### config.mk
export PLATFORM = ihp-sg13g2
export DESIGN_NAME = dut
export DESIGN_NICKNAME = d
export VERILOG_FILES = /design/src/rtl/dut_pkg.sv /design/src/rtl/dut_cmp.sv /design/src/rtl/dut.sv
export SDC_FILE = /design/constraint.sdc
export NUM_CORES = 1
export LEC_CHECK = 0
export ABC_AREA = 1
export BUFFER_PORTS_ARGS = -buffer_cell sg13g2_buf_2
export CAP_MARGIN = 0
export CELL_PAD_IN_SITES_DETAIL_PLACEMENT = 2
export CELL_PAD_IN_SITES_GLOBAL_PLACEMENT = 2
export CORE_UTILIZATION = 20
export CTS_BUF_LIST = sg13g2_buf_4
export DETAILED_ROUTE_END_ITERATION = 16
export GPL_TIMING_DRIVEN = 1
export PLACE_DENSITY = 0.87
export SETUP_SLACK_MARGIN = 0.5
export SYNTH_ARGS = -nofsm -noshare
export SYNTH_HDL_FRONTEND = slang
export SYNTH_SLANG_ARGS = --single-unit
### constraint.sdc
create_clock -name clk -period 1.35 [get_ports clk]
set_clock_uncertainty 0.1 [all_clocks]
set_input_delay 0.135 -clock clk [delete_from_list [all_inputs] [get_ports clk]]
set_output_delay 0.135 -clock clk [all_outputs]
set_load 0.01 [all_outputs]
### src/rtl/dut_pkg.sv
// Shared defaults and command bit positions for the one-hot compare unit.
package dut_pkg;

    localparam int unsigned DEF_NUM_SIZE      = 32;
    localparam int unsigned DEF_CMD_SIZE_LOG2 = 3;
    localparam int unsigned NUM_CMDS          = 8;

    typedef enum int unsigned {
        CMD_EQ = 0,
        CMD_NE = 1,
        CMD_LT = 2,
        CMD_LE = 3,
        CMD_GT = 4,
        CMD_GE = 5,
        CMD_AND = 6,
        CMD_OR = 7
    } cmd_bit_e;

endpackage

### src/rtl/dut_cmp.sv
// Combinational predicate bank: all eight signed/logical predicates plus a
// flag marking cmd as exactly one-hot.
module dut_cmp
    import dut_pkg::*;
#(
    parameter int unsigned NUM_SIZE      = DEF_NUM_SIZE,
    parameter int unsigned CMD_SIZE_LOG2 = DEF_CMD_SIZE_LOG2
) (
    input  logic signed [NUM_SIZE-1:0]             a,
    input  logic signed [NUM_SIZE-1:0]             b,
    input  logic        [(2**CMD_SIZE_LOG2)-1:0]   cmd,
    output logic        [(2**CMD_SIZE_LOG2)-1:0]   pred,
    output logic                                   legal
);

    logic a_nz;
    logic b_nz;

    assign a_nz = (a != '0);
    assign b_nz = (b != '0);

    // Bits above the eight defined commands stay 0, so selecting them yields 0.
    always_comb begin
        pred          = '0;
        pred[CMD_EQ]  = (a == b);
        pred[CMD_NE]  = (a != b);
        pred[CMD_LT]  = (a < b);
        pred[CMD_LE]  = (a <= b);
        pred[CMD_GT]  = (a > b);
        pred[CMD_GE]  = (a >= b);
        pred[CMD_AND] = a_nz && b_nz;
        pred[CMD_OR]  = a_nz || b_nz;
    end

    // Non-zero with a single bit set: clearing the lowest set bit leaves nothing.
    assign legal = (cmd != '0) && ((cmd & (cmd - 1'b1)) == '0);

endmodule

### src/rtl/dut.sv
// Registered one-hot compare: selects one predicate from dut_cmp and holds it
// in a single flop; idle or multi-bit commands load 0.
module dut
    import dut_pkg::*;
#(
    parameter int unsigned NUM_SIZE      = DEF_NUM_SIZE,
    parameter int unsigned CMD_SIZE_LOG2 = DEF_CMD_SIZE_LOG2
) (
    input  logic                                   clk,
    input  logic                                   reset,
    input  logic signed [NUM_SIZE-1:0]             in1,
    input  logic signed [NUM_SIZE-1:0]             in2,
    input  logic        [(2**CMD_SIZE_LOG2)-1:0]   cmd,
    output logic                                   out
);

    logic [(2**CMD_SIZE_LOG2)-1:0] pred;
    logic                          legal;
    logic                          out_d;
    logic                          out_q;

    dut_cmp #(
        .NUM_SIZE      (NUM_SIZE),
        .CMD_SIZE_LOG2 (CMD_SIZE_LOG2)
    ) u_cmp (
        .a     (in1),
        .b     (in2),
        .cmd   (cmd),
        .pred  (pred),
        .legal (legal)
    );

    always_comb begin
        out_d = 1'b0;
        if (legal) begin
            out_d = |(pred & cmd);
        end
    end

    always_ff @(posedge clk or negedge reset) begin
        if (!reset) begin
            out_q <= 1'b0;
        end else begin
            out_q <= out_d;
        end
    end

    assign out = out_q;

endmodule

Word level (Yosys, flattened, before mapping)
Index checks and enable logic that the tools add are counted.
{"block": "totals", "elab_cells": 19, "regBits": 1, "out_inout_bits": 1}
{"block": "op_classes", "add_sub_neg": 1, "reduce_logical": 8, "bitwise": 2, "mux": 1, "n_eq_ne": 2, "order_cmp": 4}
{"op": "$reduce_bool 32->1", "n": 2}
{"op": "$eq 32x32->1", "n": 1}
{"op": "$ge 32x32->1", "n": 1}
{"op": "$gt 32x32->1", "n": 1}
{"op": "$le 32x32->1", "n": 1}
{"op": "$lt 32x32->1", "n": 1}
{"op": "$ne 32x32->1", "n": 1}
{"op": "$and 8x8->8", "n": 2}
{"op": "$logic_not 8->1", "n": 1}
{"op": "$reduce_bool 8->1", "n": 1}
{"op": "$reduce_or 8->1", "n": 1}
{"op": "$sub 8x1->8 const B", "n": 1}
{"op": "$logic_and 1x1->1", "n": 2}
{"op": "$logic_or 1x1->1", "n": 1}
{"op": "$mux 1", "n": 1}

Depth between registers and ports, before layout
Gate-level depths: netlist (run 1).
{"block": "depth", "depth_word": 5, "ltp_mapped": 24, "ltp_nobuf": 24}

By module
A second synthesis (run 1) with hierarchy kept.
{"block": "hier_totals", "hier_cells": 223, "area_unflattened_um2": 1959.2}
{"module": "dut_cmp", "area_each_um2": 1775.9, "seq_area_each_um2": 0.0, "cells_each": 206, "instances": 1}
{"module": "dut", "area_each_um2": 183.3, "seq_area_each_um2": 49.0, "cells_each": 17, "instances": 1}

Least setup slack after synthesis (run 1)
OpenSTA, ideal clock, no wires.
{"block": "synth_timing", "kind": "input to register", "startpoint": "in in2[16]", "endpoint": "reg out_q, in the netlist out", "t_required_ps": 1132, "t_arrival_ps": 1207, "stages": 11, "path_slack_ps": -74, "cell_sequence": "nor2b_1 nor4_2 nor2b_1 nand4_1 nor4_2 nand4_1 and2_1 nor3_2 nand3_1 nor2_1 nor2b_1"}
{"block": "synth_between", "elab_chain_len": 5}
{"element": "from (decl)", "line_no": "dut.sv:12", "source": "input logic signed [NUM_SIZE-1:0] in2,"}
{"element": "parallel branches: the longest is 2 deep, another holds $lt 32x32->1"}
{"element": "$and 8x8->8 (*)", "line_no": "dut.sv:36", "source": "out_d = |(pred & cmd);"}
{"element": "$reduce_or 8->1 (*)", "line_no": "dut.sv:36"}
{"element": "$mux 1 (*)", "line_no": "dut.sv:35", "source": "if (legal) begin"}
{"element": "via out_d", "line_no": "dut.sv:19", "source": "logic out_d;"}
{"element": "to (signal assigned)", "line_no": "dut.sv:44", "source": "out_q <= out_d;"}
{"element": "to (decl)", "line_no": "dut.sv:20", "source": "logic out_q;"}
Mark *: on every way through the listed nets, which the timed path passes.

Worst setup path in the final report (run 1)
{"block": "layout_timing", "startpoint": "in in2[30]", "endpoint": "reg out_q, in the netlist out"}
The elaborated chain is that of the path after synthesis.

==> summary.md, run 1 <==
| Metric | Value |
|---|---|
| Min Tclk post-route | about 1.7 ns |
| First-pass GRT wire length | around 15 mm |
| Non-filler cells, final | between 300 and 400 |
| Mean post-synth cell area | between 8 and 9 µm² |
| Setup violators final | 1 |
| Sw Share | between 40% and 50% |
| Post-synthesis cell count | between 200 and 250 |
| Number of fill cells in the layout | approximately 750 |
| Worst-path maximum fanout | 4 |
| Max-cap violations | 0 |
| Status | finished, violations left |
| Post-DRT Antenna Nets | 0 |
| Post-DP HPWL | around 9 mm |
| Slew @ Worst Pin | roughly 0.25 ns |
| DRC violations left | 0 |
| Starting Density | 20.60% |
| WL Metal4 | 235 µm |
| GRT busiest layer | Metal2 |
| Drt pass-1 iters | 4 |
| Failing checks | negative setup slack |
| Wire length on Metal2 | 5.812 mm |
| Die H | about 130 µm |
| Vias in the first global route | ~2300 |
| Placed insts | between 300 and 400 |
| Vias per cell | 5.306 |
| Kind of critical path | in -> reg |
| RSZ-0062 raised after global routing | yes |
| Slew Limit Headroom | between 80% and 90% |
| Via count | approximately 2100 |
| Pint | roughly 0.21 mW |
| CP startpoint | in2[30] |
| Largest register FFs | 1 |
| Synth unique cells | 25 |
| Initial antenna violation count | 0 |
| Pwr dens | around 120 nW/µm² |
| Layout area overhead | 79.81% |
| Count of pins over their slew limit | 0 |
| Mapped Nets | around 290 |
| Cts hold-fix bufs | 0 |
| Worst Hold Class | in -> async |
| 1st-iter DRT viols | around 90 |
| Overflow left after global routing | 0 |
| Peak VDD IR | roughly 0.0023 V |
| Crit path DAT | between 1 and 1.5 ns |
| Die extent in x | between 100 and 150 µm |
| Reg power frac | about a tenth |
| Die Area | between 15000 and 20000 µm² |
| Required time of the worst setup path | ~1.1 ns |
| Seq cells post-synth | 1 |
| Sequential cell power | approximately 0.041 mW |
| Metal3 usage | between 10% and 20% |
| Metal2 Use GR | a little over a fifth |
| Syn. warnings | 1 |
| Final RePlAce weighted congestion | between 0.5 and 0.6 |
| Total track usage | just under 8% |
| Max Fclk | a little under 600 MHz |
| Part of the power in combinational logic | 89.4% |
| Share of post-route cells with drive strength above 1 | between 20% and 30% |
| # Taps | 0 |
| Largest net degree at the start of global routing | 5 |
| Routed Wire Length | between 9 and 10 mm |
| Num ports | 75 |
| Synthesized cell area | 1869 µm² |
| Num rows | 25 |
| WL/cell | 25.19 µm |
| Final hold violations | 0 |
| Core footprint | 9072 µm² |
| P_sw | 0.1834 mW |
| Static Leakage | 350.8 nW |
| CP endpoint | out$_DFF_PN0_ |
| Final nets | ~470 |
| Final worst slack | -0.3321 ns |
| Worst setup SP type | input port |
| CP endpoint kind | flip-flop |
| Top pwr grp | combinational logic |
| Max-fanout violation count | 0 |
| Metal4 global-route usage | 0.4081% |
| Combinational cell power | between 0.3 and 0.4 mW |
| Port buffer count | 74 |
| Diode count | 0 |
| Sequential area share after synthesis | between 2 and 3% |
| Clk pin slew, worst setup/hold paths | 0 ns |
| Metal3 Wirelength | between 3 and 4 mm |
| Crit share post-route | 124.6% |
| Hold Slack | roughly 0.2 ns |
==> worst max-delay path, cell delays in order <==
cell,delay (ns)
buf_2,0.06
inv_1,0.05
a22oi_1,0.13
o21ai_1,0.08
a21o_1,0.14
nor4_2,0.14
nand3_1,0.15
buf_1,0.10
nor2_1,0.08
nor4_1,0.06
nand2_2,0.06
nand2_1,0.05
nand2_1,0.04
nand3_1,0.07
nor2_1,0.07
nor2b_1,0.04
==> worst min path at each step <==
stage               start            end  slack [ns]  depth (start not counted)
detailed placement  reset  out$_DFF_PN0_        0.20                          1
CTS                 reset  out$_DFF_PN0_        0.20                          1
global placement    reset  out$_DFF_PN0_        0.20                          1
global route        reset  out$_DFF_PN0_        0.20                          1
finish              reset  out$_DFF_PN0_        0.20                          1
floorplan           reset  out$_DFF_PN0_        0.13                          0
==> Yosys cell counts <==
library cell  instances  share of area, %
a21o_1                1              0.68
a21oi_1              11               5.3
a22oi_1              12               7.0
and2_1                1              0.49
dfrbpq_1              1               2.6
inv_1                42                12
inv_2                 2              0.78
nand2_1              33                13
nand2b_1              6               2.9
nand3_1               8               3.9
nand3b_1              2               1.4
nand4_1               8               4.7
nor2_1               27                10
nor2_2                1              0.58
nor2b_1              14               6.8
nor2b_2               1              0.68
nor3_1                6               2.9
nor3_2                1              0.87
nor4_1               22                13
nor4_2                3               3.5
o21ai_1               8               3.9
or2_1                 1              0.49
or3_1                 1              0.68
xnor2_1               1              0.78
xor2_1                1              0.78
==> metrics by stage <==
stage	TNS (ns)	power, mW	setup slack [ns]	utilization (%)	instance area (µm²)
4_1_cts	-0.3120	0.3876	-0.3120	36.86	3344
3_3_place_gp	-0.2047	0.3552	-0.2047	36.52	3313
5_1_grt	-0.4896	0.4309	-0.4896	37.04	3360
3_5_place_dp	-0.3922	0.3826	-0.3922	36.52	3313
2_1_floorplan	-0.07432	0.1617	-0.07432	-	1869
6_report	-0.3321	0.3916	-0.3321	37.04	3360
==> area by class of cell <==
type                            count  area (µm²)  area share (%)
Inverter                           44       244.9           7.289
Multi-Input combinational cell    169        1620           48.22
Timing Repair Buffer              178        1446           43.03
Sequential cell                     1       48.99           1.458
==> logic make-up (layout without fill, tap and decap cells) <==
family          Yosys count  count (layout)  synth area share (%)
flops                     1               1                 2.622
compound gates           32              32                 16.87
xor+xnor                  2               2                 1.554
simple gates            135             135                 65.94
buf+inv                  44             222                 13.01
==> metal layers <==
| layer | share of wire, % | vias to the layer above |
|---|---|---|
| Metal5 | 0 | - |
| Metal1 | - | 1085 |
| Metal3 | 39 | 34 |
| Metal2 | 59 | 961 |
| Metal4 | 2.4 | 0 |
==> what timing repair did <==
| item | in CTS | in global routing |
|---|---|---|
| hold endpoints to repair | 0 | 0 |
| endpoints found under the setup margin | 1 | 1 |
| setup buffers | 0 | 0 |
| resized for setup | 7 | 4 |
==> cell usage in the layout, fill, tap and decap left out, types with 4 or more instances in the layout <==
master and n:
buf_1 101, nand4_1 8, nor4_1 21, o21ai_1 8, nand2b_1 6, buf_2 76
nor4_2 4, nor2b_1 14, a21oi_1 11, nor2_2 4, nand3_1 8, nand2_2 4
nand2_1 29, inv_1 41, nor2_1 24, nor3_1 5, a22oi_1 12
==> power by group through the flow <==
stage               Sequential [mW]  Combinational [mW]  Clock, mW
global route                 0.0411               0.390          0
CTS                          0.0410               0.347          0
detailed placement           0.0410               0.342          0
global placement             0.0410               0.314          0
floorplan                    0.0412               0.121          0
Power figures use the tool's default switching activity.
==> inputs of run 2 (changes only) <==
--- a/config.mk
+++ b/config.mk
@@ -10,12 +10,13 @@
 export CAP_MARGIN = 0
 export CELL_PAD_IN_SITES_DETAIL_PLACEMENT = 2
 export CELL_PAD_IN_SITES_GLOBAL_PLACEMENT = 2
-export CORE_UTILIZATION = 20
+export CORE_UTILIZATION = 21
 export CTS_BUF_LIST = sg13g2_buf_4
 export DETAILED_ROUTE_END_ITERATION = 16
 export GPL_TIMING_DRIVEN = 1
-export PLACE_DENSITY = 0.87
+export PLACE_DENSITY = 0.89
 export SETUP_SLACK_MARGIN = 0.5
 export SYNTH_ARGS = -nofsm -noshare
 export SYNTH_HDL_FRONTEND = slang
+export SYNTH_HIERARCHICAL = 1
 export SYNTH_SLANG_ARGS = --single-unit
==> summary.md, run 2 <==
| Metric | Value |
|---|---|
| Overflow left after global routing | 0 (unchanged) |
| Routed Wire Length | 9.478 mm (-4.0%) |
| RSZ-0062 raised after global routing | yes |
| Yosys top cell by area | nand2_1 |
| Largest register FFs | 1 (unchanged) |
| Worst Hold Class | in -> async |
| Commonest non-fill, non-tap cells in the layout | buf_1 (80), buf_2 (73), inv_1 (43) |
| Crit path DAT | 1.54 ns (+0.08 ns) |
| Port buffer count | 74 (unchanged) |
| First-pass GRT wire length | 14.34 mm (-7.1%) |
| Post-DP HPWL | 8.512 mm (-8.0%) |
| Sw Share | 44.92% (-1.9 points) |
| Largest cells by area after synthesis | nand2_1 (13%), inv_1 (12%), nor2_1 (10%), nor4_1 (8.9%), nand2_2 (7.2%) |
| Largest net degree at the start of global routing | 5 (unchanged) |
| Kind of critical path | in -> reg |
| Sequential cell power | 0.0411 mW (about the same) |
| Via count | 1940 (-6.7%) |
| Static Leakage | 354.2 nW (+0.94%) |
| Top pwr grp | combinational logic |
| Area of the multi-input gates | 1658 µm² (+2.4%) |
| Die H | 131.6 µm (about the same) |
| TNS Setup | -0.4105 ns (-0.07833 ns) |
| Max-fanout violation count | 0 (unchanged) |
| Share of the synthesized area in the top cell type | 13.34% (+0.52 points) |
| Post-DRT Antenna Nets | 0 (unchanged) |
| Reg power frac | 10.2% (-0.3 points) |
| Required time of the worst setup path | 1.13 ns (about the same) |
| Combinational cell power | 0.360 mW (+3%) |
| Min Tclk post-route | 1.760 ns (+0.07833 ns) |
| Share of post-route cells with drive strength above 1 | 28.42% (+4.2 points) |
| Total track usage | 7.162% (-0.53 points) |
| 1st-iter DRT viols | 112 (+23%) |
| Count of pins over their slew limit | 0 (unchanged) |
| Diode count | 0 (unchanged) |
| CP endpoint kind | flip-flop |
| Hold Slack | 0.1967 ns (-0.001527 ns) |
| Mapped Nets | 297 (+3.1%) |
| Slowest CP cell | buf_1 |
| Post-synth top cells | inv_1 (44), nand2_1 (36), nor2_1 (27), nor4_1 (16), nand2_2 (13) |
| Pint | 0.2207 mW (+6.2%) |
| Setup violators final | 1 (unchanged) |
| Commonest non-fill, non-tap cell in the layout | buf_1 |
| Post-synthesis cell count | 223 (+4.2%) |
| Slew Limit Headroom | 89.76% (about the same) |
| Non-filler cells, final | 380 (-3.1%) |
| Synthesized cell area | 1960 µm² (+4.9%) |
| Vias per cell | 5.105 (-3.8%) |
| Place WS | -0.3462 ns (+0.04600 ns) |
| Slowest stage delay, CP | 0.10 ns (-0.05 ns) |
| Pwr dens | 119.0 nW/µm² (+2.1%) |
| Clk pin slew, worst setup/hold paths | 0 ns (unchanged) |
| Worst-path maximum fanout | 3 (-1) |
| Sequential cell area | 48.99 µm² (unchanged) |
| Synth unique cells | 22 (-12%) |
| Mean post-synth cell area | 8.787 µm² (+0.62%) |
| Crit share post-route | 130.4% (+5.8 points) |
| Num rows | 25 (unchanged) |
| Worst-path cell chain | buf_16, inv_8, a22oi_1, buf_1, buf_1, buf_1, buf_1, buf_1, buf_2, buf_2, buf_2, o21ai_1, nor3_2, nand2_2, nand2_2, nand2_2, nand2_2, nor2b_2, nand2_2, nand2_2, nor2_2, a21oi_2 |
| Peak VDD IR | 0.001402 V (-38%) |
| Cts hold-fix bufs | 0 (unchanged) |
| P_sw | 0.1803 mW (-1.7%) |
| Num ports | 75 (unchanged) |
| Max-cap violations | 0 (unchanged) |
| # Taps | 0 (unchanged) |
| Core footprint | 9072 µm² (unchanged) |
| Sequential area share after synthesis | 2.500% (-0.12 points) |
| Die Area | 17320 µm² (about the same) |
| Starting Density | 21.60% (+1.0 points) |
| Die extent in x | 131.6 µm (about the same) |
| Part of the power in combinational logic | 89.7% (+0.3 points) |
| Most frequent cell on the critical path | nand2_2 |
| Layout area overhead | 72.13% |
| Number of fill cells in the layout | 750 (-0.40%) |
| Final RePlAce weighted congestion | 0.5411 (-4.3%) |
| WL/cell | 24.94 µm (-1.0%) |
| Failing checks | negative setup slack |
| Top FF cell, synth | dfrbpq_1 |
| Initial antenna violation count | 0 (unchanged) |
| Final worst slack | -0.4105 ns (-0.07833 ns) |
| Placed insts | 371 (-5.4%) |
| Most numerous cell in the Yosys netlist | inv_1 |
| Max Fclk | 568.0 MHz (-4.4%) |
| Final hold violations | 0 (unchanged) |
| Slew @ Worst Pin | 0.2568 ns (+0.002161 ns) |
| Final nets | 456 (-2.6%) |
| Drt pass-1 iters | 4 (unchanged) |
| DRC violations left | 0 (unchanged) |
| Syn. warnings | 4 (+3) |
| Vias in the first global route | 2120 (-8.6%) |
| Status | finished, violations left |
| Worst setup SP type | input port |
| Seq cells post-synth | 1 (unchanged) |
[run 2: critical path, delay by kind of cell]
kind / cells / cell delay [ns]
buffers and inverters: 10 / 0.67
AO/OA/AOI/OAI: 3 / 0.21
AND/OR/NAND/NOR: 9 / 0.50
[run 2: timing repair]
item / 4_1_cts / 5_1_grt
resized for setup: 8 / 9
pin swaps: 6 / 5
setup buffers: 8 / 1
endpoints found under the setup margin: 1 / 1
[run 2: layout make-up]
type,count,share of cell area (%)
timing repair buffer,157,40.94
inverter,48,8.445
multi-input combinational,174,49.17
sequential,1,1.452
[run 2: cell families after synthesis]
group                  after synthesis  share of synthesized area [%]
AO/OA/AOI/OAI                       28                          14.15
XOR/XNOR                             6                          4.445
buffers and inverters               48                          14.08
flip-flops                           1                          2.500
AND/OR/NAND/NOR                    140                          64.83
[run 2: power by group through the flow]
stage,Clock [mW],Combinational [mW],Sequential (mW)
floorplan,0,0.135,0.0412
global placement,0,0.304,0.0410
detailed placement,0,0.326,0.0411
CTS,0,0.346,0.0411
global route,0,0.395,0.0411
[run 2: worst paths after layout]
kind	start	end	slack, ns	cells after the start
max in group asynchronous	reset	out$_DFF_PN0_	0.93	1
min in group clk	out$_DFF_PN0_	out	0.27	1
min	reset	out$_DFF_PN0_	0.20	1
max	in2[21]	out$_DFF_PN0_	-0.41	22
[run 2: stage by stage]
stage          utilization, %  power, mW  cell area (µm²)
6_report                37.18     0.4014             3373
5_1_grt                 37.18     0.4357             3373
4_1_cts                 36.44     0.3869             3306
3_5_place_dp            34.92     0.3670             3168
3_3_place_gp            34.92     0.3451             3168
2_1_floorplan               -     0.1757             1960
[run 2: per-layer routing]
layer	wire [µm]	track usage, %	up-vias	share of wire, %
Metal5	0	0	-	0
Metal4	91	0	0	0.96
Metal3	3763	10.12	18	40
Metal2	5623	19.81	877	59
Metal1	-	-	1045	-
